--- src/rtl/seq_frame_arbiter.sv ---
// seq_frame_arbiter: round-robin sharing of one serial stimulus line among
// several frame requesters, with per-frame counting of detector hits.
module seq_frame_arbiter #(
  parameter int NUM_REQ   = 4,
  parameter int DATA_W    = 8,
  parameter int DRAIN_CYC = 2,
  parameter int CNT_W     = 4
) (
  input  logic                       clk,
  input  logic                       rst_n,
  input  logic [NUM_REQ-1:0]         req,
  input  logic [NUM_REQ*DATA_W-1:0]  req_data,
  output logic [NUM_REQ-1:0]         gnt,
  output logic                       busy,
  output logic                       s_in,
  input  logic                       valid,
  output logic                       done,
  output logic [$clog2(NUM_REQ)-1:0] done_id,
  output logic [CNT_W-1:0]           hit_cnt
);

  localparam int IW = $clog2(NUM_REQ);
  localparam int BW = (DATA_W > 1) ? $clog2(DATA_W) : 1;

  typedef enum logic [1:0] {IDLE, SHIFT, DRAIN, DONE} state_t;

  state_t              state_q, state_d;
  logic [DATA_W-1:0]   shift_q, shift_d;
  logic [BW-1:0]       bit_q, bit_d;
  logic [3:0]          drain_q, drain_d;
  logic [CNT_W-1:0]    hits_q, hits_d;
  logic [IW-1:0]       win_q, win_d;
  logic [IW-1:0]       ptr_q, ptr_d;
  logic [NUM_REQ-1:0]  gnt_q, gnt_d;
  logic                busy_q, busy_d;
  logic                s_in_q, s_in_d;
  logic                done_q, done_d;
  logic [IW-1:0]       done_id_q, done_id_d;
  logic [CNT_W-1:0]    hit_cnt_q, hit_cnt_d;

  // Arbitration result: first requester at or above the pointer, wrapping
  logic                found;
  logic [IW-1:0]       pick;
  logic [IW-1:0]       pick_next;
  logic [DATA_W-1:0]   pick_data;
  logic [CNT_W-1:0]    hits_inc;

  // Round-robin search over requesters starting at the pointer
  always_comb begin
    logic [IW:0] idx;
    found = 1'b0;
    pick  = '0;
    idx   = '0;
    for (int off = 0; off < NUM_REQ; off++) begin
      idx = {1'b0, ptr_q} + (IW+1)'(off);
      if (idx >= (IW+1)'(NUM_REQ)) idx = idx - (IW+1)'(NUM_REQ);
      if (!found && req[idx[IW-1:0]]) begin
        found = 1'b1;
        pick  = idx[IW-1:0];
      end
    end
    pick_next = (pick == IW'(NUM_REQ-1)) ? '0 : pick + 1'b1;
    pick_data = req_data[int'(pick)*DATA_W +: DATA_W];
    // Saturating increment so a long frame cannot wrap the hit count
    hits_inc  = (valid && (hits_q != '1)) ? hits_q + 1'b1 : hits_q;
  end

  // Next-state and next-output computation for the frame FSM
  always_comb begin
    state_d   = state_q;
    shift_d   = shift_q;
    bit_d     = bit_q;
    drain_d   = drain_q;
    hits_d    = hits_q;
    win_d     = win_q;
    ptr_d     = ptr_q;
    gnt_d     = '0;
    s_in_d    = 1'b0;
    done_d    = 1'b0;
    done_id_d = done_id_q;
    hit_cnt_d = hit_cnt_q;
    case (state_q)
      IDLE: begin
        if (found) begin
          state_d = SHIFT;
          // MSB goes straight to s_in; the register keeps the remaining bits
          s_in_d  = pick_data[DATA_W-1];
          shift_d = {pick_data[DATA_W-2:0], 1'b0};
          gnt_d   = NUM_REQ'(1) << pick;
          win_d   = pick;
          ptr_d   = pick_next;
          bit_d   = '0;
          hits_d  = '0;
        end
      end
      SHIFT: begin
        hits_d = hits_inc;
        if (bit_q == BW'(DATA_W-1)) begin
          state_d = DRAIN;
          drain_d = '0;
        end else begin
          bit_d   = bit_q + 1'b1;
          s_in_d  = shift_q[DATA_W-1];
          shift_d = {shift_q[DATA_W-2:0], 1'b0};
        end
      end
      DRAIN: begin
        hits_d = hits_inc;
        if (drain_q == 4'(DRAIN_CYC-1)) begin
          state_d   = DONE;
          done_d    = 1'b1;
          done_id_d = win_q;
          hit_cnt_d = hits_inc;
        end else begin
          drain_d = drain_q + 1'b1;
        end
      end
      DONE: begin
        // req is deliberately ignored here to force one IDLE cycle
        state_d = IDLE;
      end
      default: state_d = IDLE;
    endcase
    busy_d = (state_d != IDLE);
  end

  // State and registered outputs; reset aborts any frame silently
  always_ff @(posedge clk) begin
    if (!rst_n) begin
      state_q   <= IDLE;
      shift_q   <= '0;
      bit_q     <= '0;
      drain_q   <= '0;
      hits_q    <= '0;
      win_q     <= '0;
      ptr_q     <= '0;
      gnt_q     <= '0;
      busy_q    <= 1'b0;
      s_in_q    <= 1'b0;
      done_q    <= 1'b0;
      done_id_q <= '0;
      hit_cnt_q <= '0;
    end else begin
      state_q   <= state_d;
      shift_q   <= shift_d;
      bit_q     <= bit_d;
      drain_q   <= drain_d;
      hits_q    <= hits_d;
      win_q     <= win_d;
      ptr_q     <= ptr_d;
      gnt_q     <= gnt_d;
      busy_q    <= busy_d;
      s_in_q    <= s_in_d;
      done_q    <= done_d;
      done_id_q <= done_id_d;
      hit_cnt_q <= hit_cnt_d;
    end
  end

  assign gnt     = gnt_q;
  assign busy    = busy_q;
  assign s_in    = s_in_q;
  assign done    = done_q;
  assign done_id = done_id_q;
  assign hit_cnt = hit_cnt_q;

endmodule

--- config.mk ---
export PLATFORM = ihp-sg13g2
export DESIGN_NAME = seq_frame_arbiter
export DESIGN_NICKNAME = d
export VERILOG_FILES = /design/src/rtl/seq_frame_arbiter.sv
export SDC_FILE = /design/constraint.sdc
export NUM_CORES = 1
export LEC_CHECK = 0
export BUFFER_PORTS_ARGS = -buffer_cell sg13g2_buf_2
export CAP_MARGIN = 20
export CORE_MARGIN = 20
export CORE_UTILIZATION = 55
export DETAILED_ROUTE_END_ITERATION = 7
export PLACE_DENSITY_LB_ADDON = 0.1
export SYNTH_ARGS = -nofsm -noshare
export SYNTH_HDL_FRONTEND = slang
export SYNTH_SLANG_ARGS = --single-unit
--- constraint.sdc ---
create_clock -name clk -period 1.7 [get_ports clk]
set_clock_uncertainty 0.2 [all_clocks]
set_input_delay 0.34 -clock clk [delete_from_list [all_inputs] [get_ports clk]]
set_output_delay 0.34 -clock clk [all_outputs]
set_load 0.01 [all_outputs]
**Yosys cells after proc, flatten, opt, wreduce, memory -nomap -nowiden**

Index checks and enable logic that the tools add are counted.

- Bits of input ports: 39
- Logic and storage cells: 106
- Output and inout bits: 13
- Register bits: 38

- Magnitude comparators: 8
- Add/sub/neg operators: 11
- Shift-type cells: 2
- Equality and inequality tests: 11
- Reduce and logical (&&, ||, !) cells: 20
- Muxes and demuxes: 41

Operator list:

| cell | number |
|---|---|
| variable part select 32 x 6 -> 8 bit | 1 |
| two-way mux 2 bit | 12 |
| two-way mux 4 bit | 4 |
| two-way mux 8 bit | 2 |
| one-hot mux 4 bit (2 select lines) | 2 |
| one-hot mux 8 bit (2 select lines) | 1 |
| < comparator 2 x 3 -> 1 bit, second input constant | 4 |
| two-way mux 1 bit | 11 |
| >= comparator 3 bit, second input constant | 3 |
| AND reduction 3 bit | 3 |
| adder 4 x 1 -> 4 bit, second input constant | 2 |
| binary-select mux 1 bit (select 2 bit) | 4 |
| inequality test 2 bit, second input constant | 4 |
| one-hot mux 2 bit (4 select lines) | 1 |
| AND reduction 2 bit | 4 |
| nonzero test 2 bit | 4 |
| subtractor 2 x 1 -> 2 bit, second input constant | 4 |
| adder 2 x 2 -> 3 bit, second input constant | 2 |
| equality test 2 bit, second input constant | 3 |
| two-way mux 3 bit | 2 |
| one-hot mux 3 bit (2 select lines) | 1 |
| equality test 4 x 1 -> 1 bit, second input constant | 1 |
| logical AND 1 bit | 4 |
| inequality test 4 bit, second input constant | 1 |
| other kinds (11) | 13 |

**Longest topological paths before layout**

Gate-level depths: netlist of run 1.

- Depth after elaboration: 17
- Mapped depth: 7
- Mapped depth without buffers: 5

**Worst setup path before layout of run 1**

OpenSTA, ideal clock, no wires.

- Path kind: input-to-reg
- Start point: input req[2]
- End point: register s_in_q (netlist: s_in)
- Arrival: 1066 ps
- Setup time: 116 ps
- Path slack: 318 ps
- Buffers on the path: 2
- Cell stages on the path: 7
- Path through: nor2b_2 > a221oi_1 > buf_4 > buf_8 > o21ai_1 > a221oi_1 > or3_1

- Word-level cells in the longest chain between the ends: 15
- Elaborated cells between the ends (all ways): 25
- Classes of those cells: 1 x shift; 18 x mux; 6 x reduce/logical

Ends and longest elaborated chain:

| what | RTL line | text |
|---|---|---|
| start: declaration | 11 | `input logic [NUM_REQ-1:0] req,` |
| binary-select mux 1 bit (select 2 bit) | 57 | `if (!found && req[idx[IW-1:0]]) begin` |
| two-way mux 1 bit (implied by the code) | 57 |  |
| two-way mux 1 bit | 57 |  |
| zero test 1 bit | 57 |  |
| logical AND 1 bit | 57 |  |
| two-way mux 1 bit | 57 |  |
| zero test 1 bit | 57 |  |
| logical AND 1 bit | 57 |  |
| two-way mux 1 bit | 57 |  |
| zero test 1 bit | 57 |  |
| logical AND 1 bit | 57 |  |
| two-way mux 2 bit | 57 |  |
| variable part select 32 x 6 -> 8 bit | 63 | `pick_data = req_data[int'(pick)*DATA_W +: DATA_W];` |
| two-way mux 1 bit (*) | 84 | `if (found) begin` |
| one-hot mux 1 bit (2 select lines) (*) | 82 | `case (state_q)` |
| end signal: assignment | 153 | `s_in_q <= s_in_d;` |
| end: declaration | 36 | `logic s_in_q, s_in_d;` |

Mark *: on every way between the ends. The rest lies on a longest branch, timed or not. The select of a mux whose other input is x is not followed.
A chain may end at the register's enable or synchronous reset.

**Worst setup path after layout of run 1**

- Start point: register state_q[0]
- End point: register shift_q[6]

- Word-level cells in the longest chain between the ends: 3
- Elaborated cells between the ends (all ways): 7
- Classes of those cells: 3 x eq/ne; 1 x mux; 3 x reduce/logical

Ends and longest elaborated chain:

| what | RTL line | text |
|---|---|---|
| start: declaration | 27 | `state_t state_q, state_d;` |
| start signal: assignment | 144 | `state_q <= state_d;` |
| equality test 2 x 1 -> 1 bit / zero test 2 bit (equally long branches) | 82 |  |
| inequality test 2 bit (no source line) / nonzero test 2 bit (equally long branches) | -- |  |
| AND reduction 3 bit (no source line) | -- |  |
| end signal: assignment | 145 | `shift_q <= shift_d;` |
| end: declaration | 28 | `logic [DATA_W-1:0] shift_q, shift_d;` |

Several ways; a longest one is shown, not always the timed one.

==> metrics.yaml, run 1 <==
fin_ws_ns: 0.2018
place_congestion: 0.5691
postRouteAntennaNets: 0
drv_cap: 0
dp_hpwl_um: 6101
grt-ovfl-total: 0
report.power.total_mw: 1.967
crit_type: "flop to flop"
p_per_area_nw_per_um2: 400.7
worstHoldPathCells: 2
required_ns: 1.61
firstDrtPassIters: 4
crit_slowest_cell: "a22oi_1"
rr_worst_depth: 5
grt_pass1_vias: 2088
drv_fanout: 0
max_freq_mhz: 667.5
synth_warnings: 1
tapCellCount: 0
critPathLaunchType: "flop"
grt.metal3_usage_pct: 10.91
layout.nets: 399
core_um2: 7105
vias: 2025
layout_common_cells: "buf_2, dfrbpq_1, tiehi"
drv_slew: 0
crit_fanout: 8
end_kind: "flop"
groute.usage.overall_pct: 6.892
slew_headroom_pct: 87.60
grt.busiest_layer: "Metal2"
cts_buffers: 9
cts-root-buf: "buf_4"
post-route-period-util_pct: 88.13
groute.layer.metal2.usage_pct: 17.49
yosysUniqueCellTypes: 33
final_cell_area_um2: 4908
syn_area_per_cell_um2: 15.80
synth_cells: 257
fp.dieH_um: 125.9
hold_viol: 0
postCtsHoldBufs: 0
portBuffers: 51
clock_latency_ns: 0.23
ir_drop_uv: 3704
finish.utilization_pct: 69.08
numPlacedInstances: 349
die_width_um: 125.9
rsz0062_at_grt: "no"
fin_cells: 361
synth-seq-area-share_pct: 44.64
crit_chain: "nor2b_1 -> a22oi_1 -> a22oi_1 -> nor2_1 -> or3_1"
cts_sinks: 37
place_area_um2: 4761
tritoncts: "done"
layout-drive-gt1-share_pct: 19.11
path_common_cell: "a22oi_1"
min_period_ns: 1.498
cts_resized: 0
diodes: 0
antenna_found_initial: 0
pin_count: 52
grtUsagemetal4_pct: 0
tns_ns: 0
p_leak_nw: 160.2
hold_ws_ns: 0.09917
clockBufferDepth: 2
drc_errors: 0
final-setup-viol-count: 0
clkTransAtPathRegs_ns: 0.04
grt_pass1_wl_um: 12280
run_status: "complete, no violations"
start_util_pct: 57.15
hold_class: "flop to flop"
routed_wl_um: 7569
wl_per_cell_um: 20.97
dieArea_um2: 15860
area_growth_pct: 20.87
fp-row-count: 22
final_common_cell: "buf_2"
htreeDepth: 3
tightest_slew_ns: 0.3109
viasPerCell: 5.609
synth_area_um2: 4061
drt-initial-drc-count: 60
place_ws_ns: 0.05533
cts_post_setup_buffers_inserted: 0
arrival_ns: 1.41
ys_ff_latch: 37
grt_max_degree: 9
critPathMaxStageDelay_ns: 0.29
layout make-up:
cell class                 count  area, µm²
sequential                    37       1813
inverter                      11      59.88
tie                           37      268.5
multi-input combinational    191       1978
clock inverter                 3      16.33
fill                         363       2197
clock buffer                   9      130.6
timing repair buffer          73      642.3
sequential cells by signal, summed over array words and instances (netlist names), 2 cells and up:
register / flops
drain_q: 4
shift_q: 7
state_q: 2
hits_q: 4
ptr_q: 2
gnt: 4
win_q: 2
done_id: 2
hit_cnt: 4
bit_q: 3
where the power goes:
part | total [mW] | internal, mW | switching (mW)
logic | 0.292 | 0.136 | 0.156
registers | 1.28 | 1.25 | 0.0261
clock network | 0.396 | 0.199 | 0.197
total | 1.97 | 1.59 | 0.379
per-layer routing:
layer | part of all wire (%) | routed length, µm | vias to the layer above
Metal1 | - | - | 1115
Metal2 | 54 | 4073 | 892
Metal3 | 45 | 3412 | 18
Metal4 | 1.1 | 83 | 0
Metal5 | 0 | 0 | -
logic make-up after synthesis:
group,Yosys count,share of synthesized area [%]
flip-flops,37,44.64
buffers and inverters,28,6.479
other,1,0.1787
XOR/XNOR,1,0.3575
AO/OA/AOI/OAI,74,18.36
multiplexers,6,2.681
AND/OR/NAND/NOR,110,27.30
worst max-delay path, delay by kind of cell, from the launching register on:
| kind | cells | cell delay (ns) |
|---|---|---|
| AND/OR/NAND/NOR | 3 | 0.49 |
| flip-flops | 1 | 0.27 |
| AO/OA/AOI/OAI | 2 | 0.43 |
path summary, 6_finish.rpt:
check	start	endpoint	slack [ns]
setup reg to reg	state_q[0]	shift_q[6]	0.20
hold / removal	hit_cnt[1]	hit_cnt[1]	0.1
setup / recovery	state_q[0]	shift_q[6]	0.20
hold reg to reg	hit_cnt[1]	hit_cnt[1]	0.1
Yosys cell counts:
| library cell | instances | area share (%) |
|---|---|---|
| nand2_1 | 6 | 1.1 |
| nand3_1 | 3 | 0.67 |
| nor3_1 | 11 | 2.5 |
| nand4_1 | 2 | 0.54 |
| o21ai_1 | 28 | 6.3 |
| nor2_2 | 2 | 0.54 |
| nor2b_2 | 1 | 0.31 |
| and3_1 | 6 | 1.9 |
| dfrbpq_1 | 37 | 45 |
| xnor2_1 | 1 | 0.36 |
| nand2b_1 | 11 | 2.5 |
| inv_1 | 11 | 1.5 |
| mux2_1 | 6 | 2.7 |
| buf_8 | 3 | 1.7 |
| a22oi_1 | 7 | 1.9 |
| nor2b_1 | 9 | 2.0 |
| nand2_2 | 1 | 0.27 |
| and2_1 | 9 | 2.0 |
| a21o_1 | 2 | 0.63 |
| or4_1 | 3 | 1.1 |
| or3_1 | 8 | 2.5 |
| a221oi_1 | 9 | 3.2 |
| buf_1 | 6 | 1.1 |
| tiehi | 1 | 0.18 |
| nand3b_1 | 17 | 5.3 |
| buf_2 | 5 | 1.1 |
| buf_4 | 3 | 1.1 |
| nand2b_2 | 1 | 0.36 |
| a21oi_2 | 1 | 0.36 |
| and4_1 | 1 | 0.36 |
| or2_1 | 2 | 0.45 |
| a21oi_1 | 27 | 6.0 |
| nor2_1 | 17 | 3.0 |
No activity file was read; power rests on OpenSTA's default activity.
==> run 2, diff against run 1 <==
- CORE_UTILIZATION: 55 -> 40
==> run 2 against run 1 <==
Against the previous run: via count increased by 0.69%; clock power increased by 2%; clock-buffer cell count unchanged; fmax increased by 2.7%; total power increased by 0.52%; flip-flop and latch count unchanged; highest routed layer unchanged; register-to-register slack improved by 0.04 ns; core utilization decreased by 17 points; final cell count increased by 0.55%; critical path type unchanged; final area about the same; critical path depth increased by 2; setup slack improved by 0.039 ns.
==> metrics.yaml, run 2 (synthesized netlist as in run 1, its figures left out) <==
fp-row-count: 25
clockBufferDepth: 2
crit_type: "flop to flop"
place_congestion: 0.5636
clock_latency_ns: 0.23
portBuffers: 51
postRouteAntennaNets: 0
groute.usage.overall_pct: 5.884
critPathMaxStageDelay_ns: 0.26
pin_count: 52
drv_cap: 0
post-route-period-util_pct: 85.81
fin_ws_ns: 0.2412
cts_sinks: 37
final-setup-viol-count: 0
min_period_ns: 1.459
cts_buffers: 9
hold_viol: 0
cts_resized: 0
place_ws_ns: 0.07978
drt-initial-drc-count: 105
tightest_slew_ns: 0.2928
reg2reg_from: "ptr_q[1]"
layout-drive-gt1-share_pct: 19.28
grt_pass1_vias: 2182
clkTransAtPathRegs_ns: 0.04
area_growth_pct: 20.91
required_ns: 1.61
htreeDepth: 3
layout.nets: 401
holdPathEnd: "hit_cnt[1]"
r2r-end: "shift_q[1]"
final_common_cell: "buf_2"
hold_path.startpoint: "hit_cnt[1]"
tritoncts: "done"
top_register: "shift_q"
p_leak_nw: 301.1
ir_drop_uv: 2651
critPathLaunchType: "flop"
startpoint: "ptr_q[1]"
max_freq_mhz: 685.5
core_um2: 9480
crit_fanout: 8
p_per_area_nw_per_um2: 402.7
dp_hpwl_um: 6356
end_kind: "flop"
rr_worst_depth: 7
die_width_um: 140.8
antenna_found_initial: 0
rsz0062_at_grt: "no"
report.power.total_mw: 1.977
tns_ns: 0
path_common_cell: "a221oi_1"
grt_max_degree: 9
firstDrtPassIters: 4
drc_errors: 0
drv_fanout: 0
largest_reg_flops: 7
worstHoldPathCells: 2
r2r_slack_ns: 0.24
grt-ovfl-total: 0
dieArea_um2: 19810
viasPerCell: 5.617
crit_chain: "nand2_1 -> a221oi_1 -> buf_2 -> buf_1 -> o21ai_1 -> a221oi_1 -> or3_1"
vias: 2039
run_status: "complete, no violations"
start_util_pct: 42.83
routed_wl_um: 7963
cts-root-buf: "buf_4"
layout_common_cells: "buf_2, dfrbpq_1, tiehi"
diodes: 0
postCtsHoldBufs: 0
tapCellCount: 0
arrival_ns: 1.37
drv_slew: 0
slew_headroom_pct: 88.32
grt_pass1_wl_um: 13040
crit_slowest_cell: "dfrbpq_1"
fp.dieH_um: 140.8
wl_per_cell_um: 21.94
hold_class: "flop to flop"
cts_post_setup_buffers_inserted: 0
## run 2: critical path: cells and delay by family, from the launching register on
| family | cells | cell delay, ns |
|---|---|---|
| compound gates | 3 | 0.38 |
| buf+inv | 2 | 0.31 |
| flops | 1 | 0.26 |
| simple gates | 2 | 0.19 |
## run 2: how the worst max path moves through the flow
stage	endpoint	slack (ns)	depth (start not counted)
6_report	shift_q[1]	0.24	7
4_1_cts	shift_q[1]	0.25	7
3_3_place_gp	shift_q[5]	0.09	8
2_1_floorplan	s_in	0.32	7
3_5_place_dp	shift_q[1]	0.08	8
5_1_grt	shift_q[5]	0.10	7
## run 2: routing by layer
layer	track usage (%)	up-vias	wire length, µm
Metal5	0	-	0
Metal4	0	0	86
Metal3	10.01	24	3869
Metal2	13.98	895	4007
Metal1	-	1120	-
## run 2: final cells by class
| cell class | instances | area (µm²) |
|---|---|---|
| clock buffer | 9 | 130.6 |
| clock inverter | 3 | 16.33 |
| fill | 573 | 4570 |
| inverter | 11 | 59.88 |
| multi-input combinational | 191 | 1978 |
| sequential | 37 | 1813 |
| tie | 37 | 268.5 |
| timing repair buffer | 75 | 644.1 |
## run 2: through the flow
| stage | hold WS (ns) | utilization, % | instance area [µm²] | cells |
|---|---|---|---|---|
| 6_report | 0.1012 | 51.79 | 4910 | 363 |
| 5_1_grt | 0.1023 | 51.79 | 4910 | 363 |
| 4_1_cts | 0.1048 | 51.79 | 4910 | 363 |
| 3_5_place_dp | 0.09284 | 50.24 | 4763 | 351 |
| 3_3_place_gp | 0.08738 | 50.24 | 4763 | 351 |
| 2_1_floorplan | 0.07605 | - | 4322 | 293 |
## run 2: power breakdown
part	switching, mW	internal [mW]	total, mW
clock	0.205	0.199	0.405
combinational	0.158	0.135	0.293
sequential	0.0265	1.25	1.28
